**config.mk**
```make
export PLATFORM = ihp-sg13g2
export DESIGN_NAME = psum_accum
export DESIGN_NICKNAME = d
export VERILOG_FILES = /design/src/rtl/uEyeriss_pkg.sv /design/src/rtl/psum_accum.sv
export SDC_FILE = /design/constraint.sdc
export NUM_CORES = 1
export LEC_CHECK = 0
export BUFFER_PORTS_ARGS = -buffer_cell sg13g2_buf_2
export CORE_MARGIN = 20
export CORE_UTILIZATION = 60
export DETAILED_ROUTE_END_ITERATION = 12
export PLACE_DENSITY_LB_ADDON = 0.05
export SLEW_MARGIN = 10
export SYNTH_ARGS = -nofsm -noshare
export SYNTH_HDL_FRONTEND = slang
export SYNTH_SLANG_ARGS = --single-unit
```
**constraint.sdc**
```tcl
create_clock -name clk -period 2.45 [get_ports clk]
set_input_delay 0.49 -clock clk [delete_from_list [all_inputs] [get_ports clk]]
set_output_delay 0.49 -clock clk [all_outputs]
set_load 0.05 [all_outputs]
```
**src/rtl/uEyeriss_pkg.sv**
```systemverilog
// Shared types and helpers for the uEyeriss PE-cluster datapath.
// Holds the partial-sum accumulator state encoding and counter sizing.
package uEyeriss_pkg;

  typedef enum logic [1:0] {
    IDLE  = 2'd0,
    ACCUM = 2'd1,
    DRAIN = 2'd2,
    DONE  = 2'd3
  } psum_accum_state_t;

  // Counter width able to hold 0..n-1; never narrower than one bit.
  function automatic int cnt_width(input int n);
    return (n > 1) ? $clog2(n) : 1;
  endfunction

endpackage

```
**src/rtl/psum_accum.sv**
```systemverilog
// Accumulates per-column cluster psums over NUM_PASSES compute_done events,
// then drains the X_dim sums one per beat over a valid/ready stream.
module psum_accum
  import uEyeriss_pkg::*;
#(
  parameter int DATA_WIDTH = 16,
  parameter int X_dim      = 3,
  parameter int NUM_PASSES = 4
) (
  input  logic                  clk,
  input  logic                  reset,
  input  logic                  start,
  input  logic [DATA_WIDTH-1:0] psum_in [0:X_dim-1],
  input  logic                  psum_valid,
  output logic [DATA_WIDTH-1:0] out_data,
  output logic                  out_valid,
  input  logic                  out_ready,
  output logic                  out_last,
  output logic                  busy,
  output logic                  done,
  output logic                  overrun
);

  localparam int PASS_W = cnt_width(NUM_PASSES);
  localparam int BEAT_W = cnt_width(X_dim);
  localparam logic [PASS_W-1:0] LAST_PASS = PASS_W'(NUM_PASSES - 1);
  localparam logic [BEAT_W-1:0] LAST_BEAT = BEAT_W'(X_dim - 1);

  psum_accum_state_t     state;
  logic [DATA_WIDTH-1:0] acc [0:X_dim-1];
  logic [PASS_W-1:0]     pass_cnt;
  logic [BEAT_W-1:0]     beat_idx;
  logic                  valid_q;
  logic                  pass_evt;

  // A held-high compute_done counts once: only the rising edge is a pass.
  assign pass_evt = psum_valid & ~valid_q;

  // Outputs decode registered state only, so out_ready never reaches them.
  assign out_valid = (state == DRAIN);
  assign out_last  = (state == DRAIN) && (beat_idx == LAST_BEAT);
  assign out_data  = acc[beat_idx];
  assign busy      = (state != IDLE);
  assign done      = (state == DONE);

  // NOTE: every register here, including the accumulator array, is written
  // with non-blocking assignments and cleared by the async reset so a
  // mid-tile reset discards all partial sums.
  always_ff @(posedge clk or negedge reset) begin
    if (!reset) begin
      state    <= IDLE;
      pass_cnt <= '0;
      beat_idx <= '0;
      valid_q  <= 1'b0;
      overrun  <= 1'b0;
      for (int i = 0; i < X_dim; i++) acc[i] <= '0;
    end else begin
      valid_q <= psum_valid;
      unique case (state)
        IDLE: begin
          if (start) begin
            for (int i = 0; i < X_dim; i++) acc[i] <= '0;
            pass_cnt <= '0;
            overrun  <= 1'b0;
            state    <= ACCUM;
          end
          // Placed after the start clear so a coincident pass edge still flags.
          if (pass_evt) overrun <= 1'b1;
        end
        ACCUM: begin
          if (pass_evt) begin
            for (int i = 0; i < X_dim; i++) acc[i] <= acc[i] + psum_in[i];
            if (pass_cnt == LAST_PASS) begin
              pass_cnt <= '0;
              beat_idx <= '0;
              state    <= DRAIN;
            end else begin
              pass_cnt <= pass_cnt + PASS_W'(1);
            end
          end
        end
        DRAIN: begin
          if (pass_evt) overrun <= 1'b1;
          if (out_ready) begin
            if (beat_idx == LAST_BEAT) begin
              beat_idx <= '0;
              state    <= DONE;
            end else begin
              beat_idx <= beat_idx + BEAT_W'(1);
            end
          end
        end
        DONE: begin
          if (pass_evt) overrun <= 1'b1;
          state <= IDLE;
        end
        default: state <= IDLE;
      endcase
    end
  end

endmodule
```
# [After elaboration in Yosys (flattened, before gate mapping)]
# Cells that the tools add are included.
[classes] n_mux=25 order_cmp=1 add_sub_neg=5 n_eq_ne=12 reduce_logical=11 bitwise_logic=3
[op_table] operator="two-way mux 48 bit" count=2
[op_table] operator="case mux 48 bit (2 select lines)" count=1
[op_table] operator="adder 16 bit" count=3
[op_table] operator="binary-select mux 16 bit (select 2 bit)" count=1
[op_table] operator="two-way mux 16 bit" count=2
[op_table] operator="two-way mux 2 bit" count=12
[op_table] operator="equality test 2 bit (second input constant)" count=4
[op_table] operator="case mux 2 bit (2 select lines)" count=2
[op_table] operator="case mux 2 bit (4 select lines)" count=1
[op_table] operator="nonzero test 2 bit" count=4
[op_table] operator="!= test 2 x 1 -> 1 bit (second input constant)" count=3
[op_table] operator="!= test 2 bit (second input constant)" count=3
[op_table] operator="AND reduction 3 bit" count=2
[op_table] operator="AND reduction 5 bit" count=1
[op_table] operator="adder 2 x 1 -> 2 bit (second input constant)" count=2
[op_table] operator="AND reduction 4 bit" count=1
[op_table] operator="greater-or-equal comparator 3 bit (second input constant)" count=1
[op_table] operator="two-way mux 1 bit" count=3
[op_table] operator="!= test 3 bit (second input constant)" count=1
[op_table] operator="NOT 2 -> 3 bit" count=1
[op_table] operator="equality test 2 x 1 -> 1 bit (second input constant)" count=1
[op_table] operator="zero test 2 bit" count=1
[op_table] operator="case mux 1 bit (2 select lines)" count=1
[op_table] operator="OR reduction 2 bit" count=1
[op_table] operator="other kinds (3)" count=3
[totals] wordCells=65 inputBits=53 register_bits=56

# [Longest topological paths before layout]
# Gate-level depths: netlist of run 1.
[depth] ltp_word=4 depth_mapped=14 ltp_nobuf=12

# [Least setup slack after synthesis of run 1]
# No wires, ideal clock.
[synth_path] path_kind="input to register" start="input port psum_in[0] (netlist name)" end="register acc[13] (netlist name)" setup_time_ps=127 arrival_ps=1987 cell_stages=13 t_required_ps=2323 setup_slack_ps=336 path_buffers=1 cell_sequence="buf_8 > nand4_1 > nand4_1 > or3_1 > a22oi_1 > nor2_1 > a221oi_1 > nor3_1 > nor4_2 > a21o_2 > nand3_1 > a21o_1 > a22oi_1"
[synth_via] elab_chain_cells=3
[synth_lines] item="from (decl)" line="psum_accum.sv:13" source="input logic [DATA_WIDTH-1:0] psum_in [0:X_dim-1],"
[synth_lines] item="adder 16 bit" line="psum_accum.sv:72" source="for (int i = 0; i < X_dim; i++) acc[i] <= acc[i] + psum_in[i];"
[synth_lines] item="two-way mux 48 bit" line="psum_accum.sv:71" source="if (pass_evt) begin"
[synth_lines] item="case mux 48 bit (2 select lines)" line="psum_accum.sv:59" source="unique case (state)"
[synth_lines] item="to (decl)" line="psum_accum.sv:30" source="logic [DATA_WIDTH-1:0] acc [0:X_dim-1];"
# No other way between the ends. The select of a mux whose other input is x is not followed.
# A chain may end at the register's enable or synchronous reset.

# [Worst setup path in the final report of run 1]
[layout_path] start="input port psum_in[1] (netlist name)" end="register acc[13] (netlist name)"
# Same word-level chain as after synthesis.

==> impl_results.md, run 1 <==
* Status: finished clean
* Antenna Nets Post-Route at 0
* Sw frac at 0.403
* Die H at 162 um
* FMAX at 0.441 GHz
* Clk sinks at 56
* Worst Hold Class: flop to flop
* Final Core Density at 0.673
* 1st-iter DRT viols at 291
* Internal at 2640 uW
* Crit path required time at 2.56 ns
* Multi-input gate area at 5450 um^2
* Comb pwr share at 0.463
* Vias in the first global route at 5,028
* Initial antenna violation count at 0
* Die X at 162 um
* Detailed Routing Iterations Pass 1 at 4
* Ant. Diodes at 0
* Vias/cell at 6.43
* DP HPWL at 15,500 um
* Synth Area per Inst at 12.5 um^2
* Core Rows at 31
* Seq cells post-synth at 56
* Fin. max-slew vios at 0
* Sequential share of the synthesized area at 0.306
* Max_cap viols at 0
* Tapcells at 0
* Total gr overflow at 0
* Top Metal Used: Metal5
* Clock slew at reported path FFs at 0.05 ns
* Setup crit start kind: input pin
* Post-synth cell types at 30
* Worst slew pin tran at 0.331 ns
* Average wire per standard cell at 24.2 um
* Max clock buf depth at 2
* Post-synth top area share at 0.306
* I/O pin count at 74
* Fillers at 774
* Skew-Pair Late Insertion Delay at 0.24 ns
* CTS tree: done
* Post-synth top cells: o21ai_1 (130), nand2_1 (90), a21oi_1 (57), dfrbpq_1 (56)
* Hold-fix buffers at CTS at 0
* Fin crit share at 0.925
* Clock power share at 0.077
* DRC errors left at 0
* P_leak at 0.334 uW
* Root buf cell: buf_4
* Initial Utilization at 0.627
* Sequential cell area at 2740 um^2
* Cell Pwr Density at 461 nW/um^2
* Seq pwr share at 0.460
* Metal3 wire length at 8490 um
* Metal2 Wirelength at 9940 um
* Nets@finish at 852
* Dominant cell by count in the synthesized netlist: o21ai_1
* RePlAce Congestion at 0.517
* Post-Layout Cell Count at 797
* CTS Buf Count at 9
* Ys flop type: dfrbpq_1
* GRT Util Overall at 0.0996
* Slew Limit Headroom at 0.868
* Synth area leader: dfrbpq_1
* Die area at 26,300 um^2
* Critical Path AT at 2.37 ns
* Switch Pwr at 1780 uW
* Final Hold Violating Endpoints at 0
* Port Buffers at 73
* Minimum clock period at 2.27 ns
* Mapped cell area at 8960 um^2
* Max Clock Skew at 0.00848 ns
* Crit end category: flop
* Final setup fails at 0
* WS Path Type: input pin to flop
* Synth top area cells: dfrbpq_1 (31%), o21ai_1 (13%), nand2_1 (7.3%)
* Vias post-DR at 5,121
* Synth Warn # at 1
* Routed wl Metal4 at 850 um
* Pin count of the biggest net entering global routing at 9
* Share of cells above drive strength 1 at 0.112
* Synth Instances at 719
* Core box area at 14,300 um^2
* Max-fanout violation count at 0
* Worst Path Max Fanout at 7
* Layout overhead on the synthesized area at 7.25%
* Total wire length at 19,300 um
* H-tree Lvls at 3
* Placed Instances at 787
* First-pass GRT wire length at 31,100 um
* Post-Syn Nets at 772
* VDD IR max at 6.83 mV
[worst paths after layout]
path,start,end,slack (ns),depth (start not counted)
max,psum_in[1],acc[13]$_DFFE_PN0P_,0.18,14
max in group asynchronous,reset,acc[36]$_DFFE_PN0P_,1.31,4
min in group asynchronous,reset,acc[15]$_DFFE_PN0P_,0.52,1
min,pass_cnt[0]$_DFFE_PN0P_,pass_cnt[0]$_DFFE_PN0P_,0.33,1
max reg2reg,acc[16]$_DFFE_PN0P_,acc[30]$_DFFE_PN0P_,0.26,14
min reg2reg,pass_cnt[0]$_DFFE_PN0P_,pass_cnt[0]$_DFFE_PN0P_,0.33,1
[cell type report]
type / instances / area share
multi-input combinational: 562 / 0.567
clock buffer: 9 / 0.0136
timing repair buffer: 122 / 0.107
inverter: 48 / 0.0272
sequential: 56 / 0.285
[cells by family (layout without fill, tap and decap cells)]
kind of cell	Yosys count	count (layout)	synth area share
AOI/OAI and AO/OA	241	241	0.265
xor gates and xnor gates	38	38	0.0616
DFF	56	56	0.306
and+or+nand+nor	275	275	0.265
muxes	8	8	0.0162
buffers and inverters	101	179	0.0861
[power groups by stage]
stage	clock network [uW]	registers, uW	logic (uW)
floorplan	0	1900	1650
global placement	0	2030	1970
detailed placement	0	2050	2030
CTS	346	2030	2040
global route	374	2080	2260
finish	341	2040	2050
[stage by stage]
stage	area, um^2	hold slack (ns)	power [uW]	TNS (ns)	worst slack (ns)
CTS	9600	0.327	4420	0	0.141
floorplan	8960	0.285	3550	0	0.336
global placement	9470	0.300	4000	-0.0534	-0.0425
detailed placement	9470	0.313	4080	-0.307	-0.114
global route	9610	0.313	4710	-0.00518	-0.00518
finish	9610	0.330	4430	0	0.185
[per-layer routing]
| layer | vias up | GRT usage |
|---|---|---|
| Metal2 | 2300 | 0.254 |
| Metal4 | 3 | 0.00401 |
| Metal5 | - | 0 |
| Metal3 | 168 | 0.153 |
| Metal1 | 2650 | - |
[flip-flops by register name (all words and copies together) (netlist names)]
signal / flops
state: 2
acc: 48
pass_cnt: 2
overrun: 1
valid_q: 1
beat_idx: 2
[cells in the final DEF (no fill, tap or decap), types with 20 or more instances in the layout]
| cell type | Yosys | routed |
|---|---|---|
| nand2_1 | 90 | 90 |
| xnor2_1 | 30 | 30 |
| inv_1 | 48 | 48 |
| a21oi_1 | 57 | 57 |
| a21o_1 | 26 | 26 |
| buf_1 | 46 | 45 |
| nor2b_1 | 20 | 20 |
| nor2_1 | 48 | 47 |
| buf_2 | 1 | 77 |
| dfrbpq_1 | 56 | 56 |
| o21ai_1 | 130 | 130 |
| and2_1 | 20 | 20 |
[worst max-delay path, cell delays in order]
cell and delay, ns:
buf_2 0.10, nand4_1 0.07, nand4_1 0.16, buf_1 0.12
or3_1 0.16, a22oi_1 0.11, nor2_1 0.07, a221oi_1 0.22
nor3_1 0.10, nor4_2 0.27, a21o_2 0.19, nand3_1 0.11
a21o_1 0.13, a22oi_1 0.07
[timing repair]
action	CTS	global route
setup buffers	0	1
setup endpoints to repair	0	2
resized for setup	0	1
No activity file was read; power rests on OpenSTA's default activity.
==> run 2: changes to the inputs <==
--- a/config.mk
+++ b/config.mk
@@ -5,9 +5,10 @@
 export SDC_FILE = /design/constraint.sdc
 export NUM_CORES = 1
 export LEC_CHECK = 0
+export ABC_AREA = 1
 export BUFFER_PORTS_ARGS = -buffer_cell sg13g2_buf_2
 export CORE_MARGIN = 20
-export CORE_UTILIZATION = 60
+export CORE_UTILIZATION = 59
 export DETAILED_ROUTE_END_ITERATION = 12
 export PLACE_DENSITY_LB_ADDON = 0.05
 export SLEW_MARGIN = 10
==> run 2 against run 1 <==
Net effect:
- sequential share of layout area increased by 3.3 points
- via count decreased by 12%
- die area decreased by 9.4%
- largest power group unchanged
- fmax increased by 8.8%
- clock power about the same
- setup slack improved by 0.18 ns
- largest cell class unchanged
- synthesized cell count decreased by 9.5%
- critical path type unchanged
- combinational power increased by 14%
- highest routed layer is now Metal4
==> impl_results.md, run 2 <==
* Routing usage on Metal3 at 0.141
* Post-synth cell types at 21
* Core Rows at 29
* Mapped cell area at 7720 um^2
* Clk sinks at 56
* Pin count of the biggest net entering global routing at 9
* RePlAce Congestion at 0.513
* I/O pin count at 74
* GR Util Metal4 at 0
* DP HPWL at 13,200 um
* Max clock buf depth at 2
* GRT Max-Usage Layer: Metal2
* Synth top area cells: dfrbpq_1 (36%), nand2_1 (13%), o21ai_1 (11%)
* Hold path start: overrun$_DFFE_PN0P_
* Ant. Diodes at 0
* Worst Path Max Fanout at 4
* Internal at 2690 uW
* Cell Pwr Density at 537 nW/um^2
* Die H at 154 um
* P_leak at 0.279 uW
* Vias in the first global route at 4,364
* Seq cells post-synth at 56
* R2r endpoint: acc[47]$_DFFE_PN0P_
* CTS tree: done
* Hold path depth at 2
* Skew-Pair Late Insertion Delay at 0.24 ns
* Die area at 23,800 um^2
* Total wire length at 16,100 um
* Sw frac at 0.418
* RSZ-0062 raised after global routing: false
* Biggest register: acc
* FMAX at 0.480 GHz
* Final worst slack at 0.368 ns
* Antenna Nets Post-Route at 0
* Core box area at 12,500 um^2
* Critical Path AT at 2.20 ns
* Post-synth top area share at 0.355
* H-tree Lvls at 3
* Total gr overflow at 0
* Fin crit share at 0.850
* Post-synth top cells: nand2_1 (137), inv_1 (104), o21ai_1 (93), dfrbpq_1 (56), nand3_1 (51)
* Max-fanout violation count at 0
* GRT Util Overall at 0.0927
* WS Path Type: input pin to flop
* Average wire per standard cell at 21.6 um
* 1st-iter DRT viols at 232
* Synth Area per Inst at 11.9 um^2
* Final setup TNS at 0 ns
* Max Clock Skew at 0.00991 ns
* Clock power share at 0.073
* Number of setup buffers added after CTS at 0
* Root buf cell: buf_4
* Commonest non-fill, non-tap cell in the layout: nand2_1
* Crit end category: flop
* Setup WS pre-CTS at 0.150 ns
* Final setup fails at 0
* Worst Hold Class: flop to flop
* Dominant cell by count in the synthesized netlist: nand2_1
* Comb pwr share at 0.506
* Vias/cell at 6.03
* Clock slew at reported path FFs at 0.05 ns
* Detailed Routing Iterations Pass 1 at 4
* Port Buffers at 73
* DRC errors left at 0
* Critical R2R Launch: acc[32]$_DFFE_PN0P_
* Ys flop type: dfrbpq_1
* Fin. max-slew vios at 0
* Synth Warn # at 1
* Worst hold slack at 0.300 ns
* First-pass GRT wire length at 26,000 um
* VDD IR max at 9.90 mV
* Initial antenna violation count at 0
* FF-to-FF setup slack at 0.48 ns
* Share of cells above drive strength 1 at 0.162
* Metal2 usage at 0.242
* Layout overhead on the synthesized area at 11.5%
* Synth area leader: dfrbpq_1
* Seq pwr share at 0.420
* Hold-fix buffers at CTS at 0
* Status: finished clean
* Initial Utilization at 0.619
* Worst slew pin tran at 0.274 ns
* Die X at 154 um
* Max reg flops at 48
* CTS Buf Count at 9
* Sequential share of the synthesized area at 0.355
* Nets@finish at 802
* Vias post-DR at 4,501
* Hold endpoint: overrun$_DFFE_PN0P_
* Commonest cells after routing, fill and taps aside: nand2_1 (137), inv_1 (104), o21ai_1 (93)
* Setup crit start kind: input pin
* Post-Syn Nets at 704
* Max_cap viols at 0
* Slew Limit Headroom at 0.891
* Final Hold Violating Endpoints at 0
* CTS resizes at 0
* R2R cell count at 20
* Synth Instances at 651
* Tapcells at 0
* Crit path required time at 2.57 ns
* Switch Pwr at 1930 uW
* Minimum clock period at 2.08 ns
## run 2: cell types whose count changed after synthesis, moves of 22 or more
cell     delta
a21o_1     -23
buf_1      -31
inv_1      +56
nand2_1    +47
nand2_2    +34
nand3_1    +34
nor2_1     -22
o21ai_1    -37
xnor2_1    -29
## run 2: worst max path at each step
stage / from / end / slack (ns) / cells past startpoint
finish: psum_in[32] / acc[47]$_DFFE_PN0P_ / 0.37 / 21
global route: psum_in[32] / acc[47]$_DFFE_PN0P_ / 0.18 / 21
CTS: psum_in[0] / acc[14]$_DFFE_PN0P_ / 0.40 / 21
detailed placement: psum_in[32] / acc[47]$_DFFE_PN0P_ / 0.15 / 21
global placement: psum_in[32] / acc[47]$_DFFE_PN0P_ / 0.20 / 21
floorplan: psum_in[32] / acc[47]$_DFFE_PN0P_ / 0.51 / 20
## run 2: power by group through the flow
stage | clock network (uW) | registers [uW] | logic, uW
floorplan | 0 | 1920 | 1750
global placement | 0 | 1950 | 2260
detailed placement | 0 | 1960 | 2330
CTS | 351 | 1940 | 2340
global route | 386 | 1970 | 2580
finish | 339 | 1940 | 2340
## run 2: kinds of logic after synthesis
family,after synthesis,share of synthesized area
simple gates,317,0.357
buf+inv,120,0.0893
compound gates,144,0.172
flops,56,0.355
xor+xnor,14,0.0263
## run 2: cell type report
cell class / instances / area (um^2)
clock buffer: 9 / 131
multi-input combinational: 475 / 4290
sequential: 56 / 2740
inverter: 104 / 566
fill: 672 / 3860
timing repair buffer: 103 / 880
## run 2: worst max-delay path, cell delays in order
cell,delay [ns]
buf_2,0.06
nand2_2,0.07
o21ai_1,0.18
nand2_2,0.08
nand2_2,0.05
nand2_2,0.06
nand3_1,0.07
nand3_1,0.14
nand2_2,0.06
nand3_1,0.13
nand2_2,0.06
nand3_1,0.12
nand2_2,0.06
nand3_1,0.14
nand2_2,0.06
nand3_1,0.12
nand2_2,0.06
nand2_2,0.04
nand2_1,0.03
nand3_1,0.08
nand2_1,0.04
## run 2: stage by stage
step / utilization / area [um^2] / total power [uW] / instances
final: 0.690 / 8610 / 4620 / 747
after global routing: 0.690 / 8610 / 4940 / 747
after CTS: 0.690 / 8610 / 4630 / 747
after detailed placement: 0.680 / 8480 / 4290 / 738
after global placement: 0.680 / 8480 / 4210 / 738
after floorplan: - / 7720 / 3670 / 651
## run 2: layer usage
layer,wire length (um),part of all wire
Metal3,6960,0.43
Metal5,0,0
Metal4,678,0.042
Metal2,8500,0.53
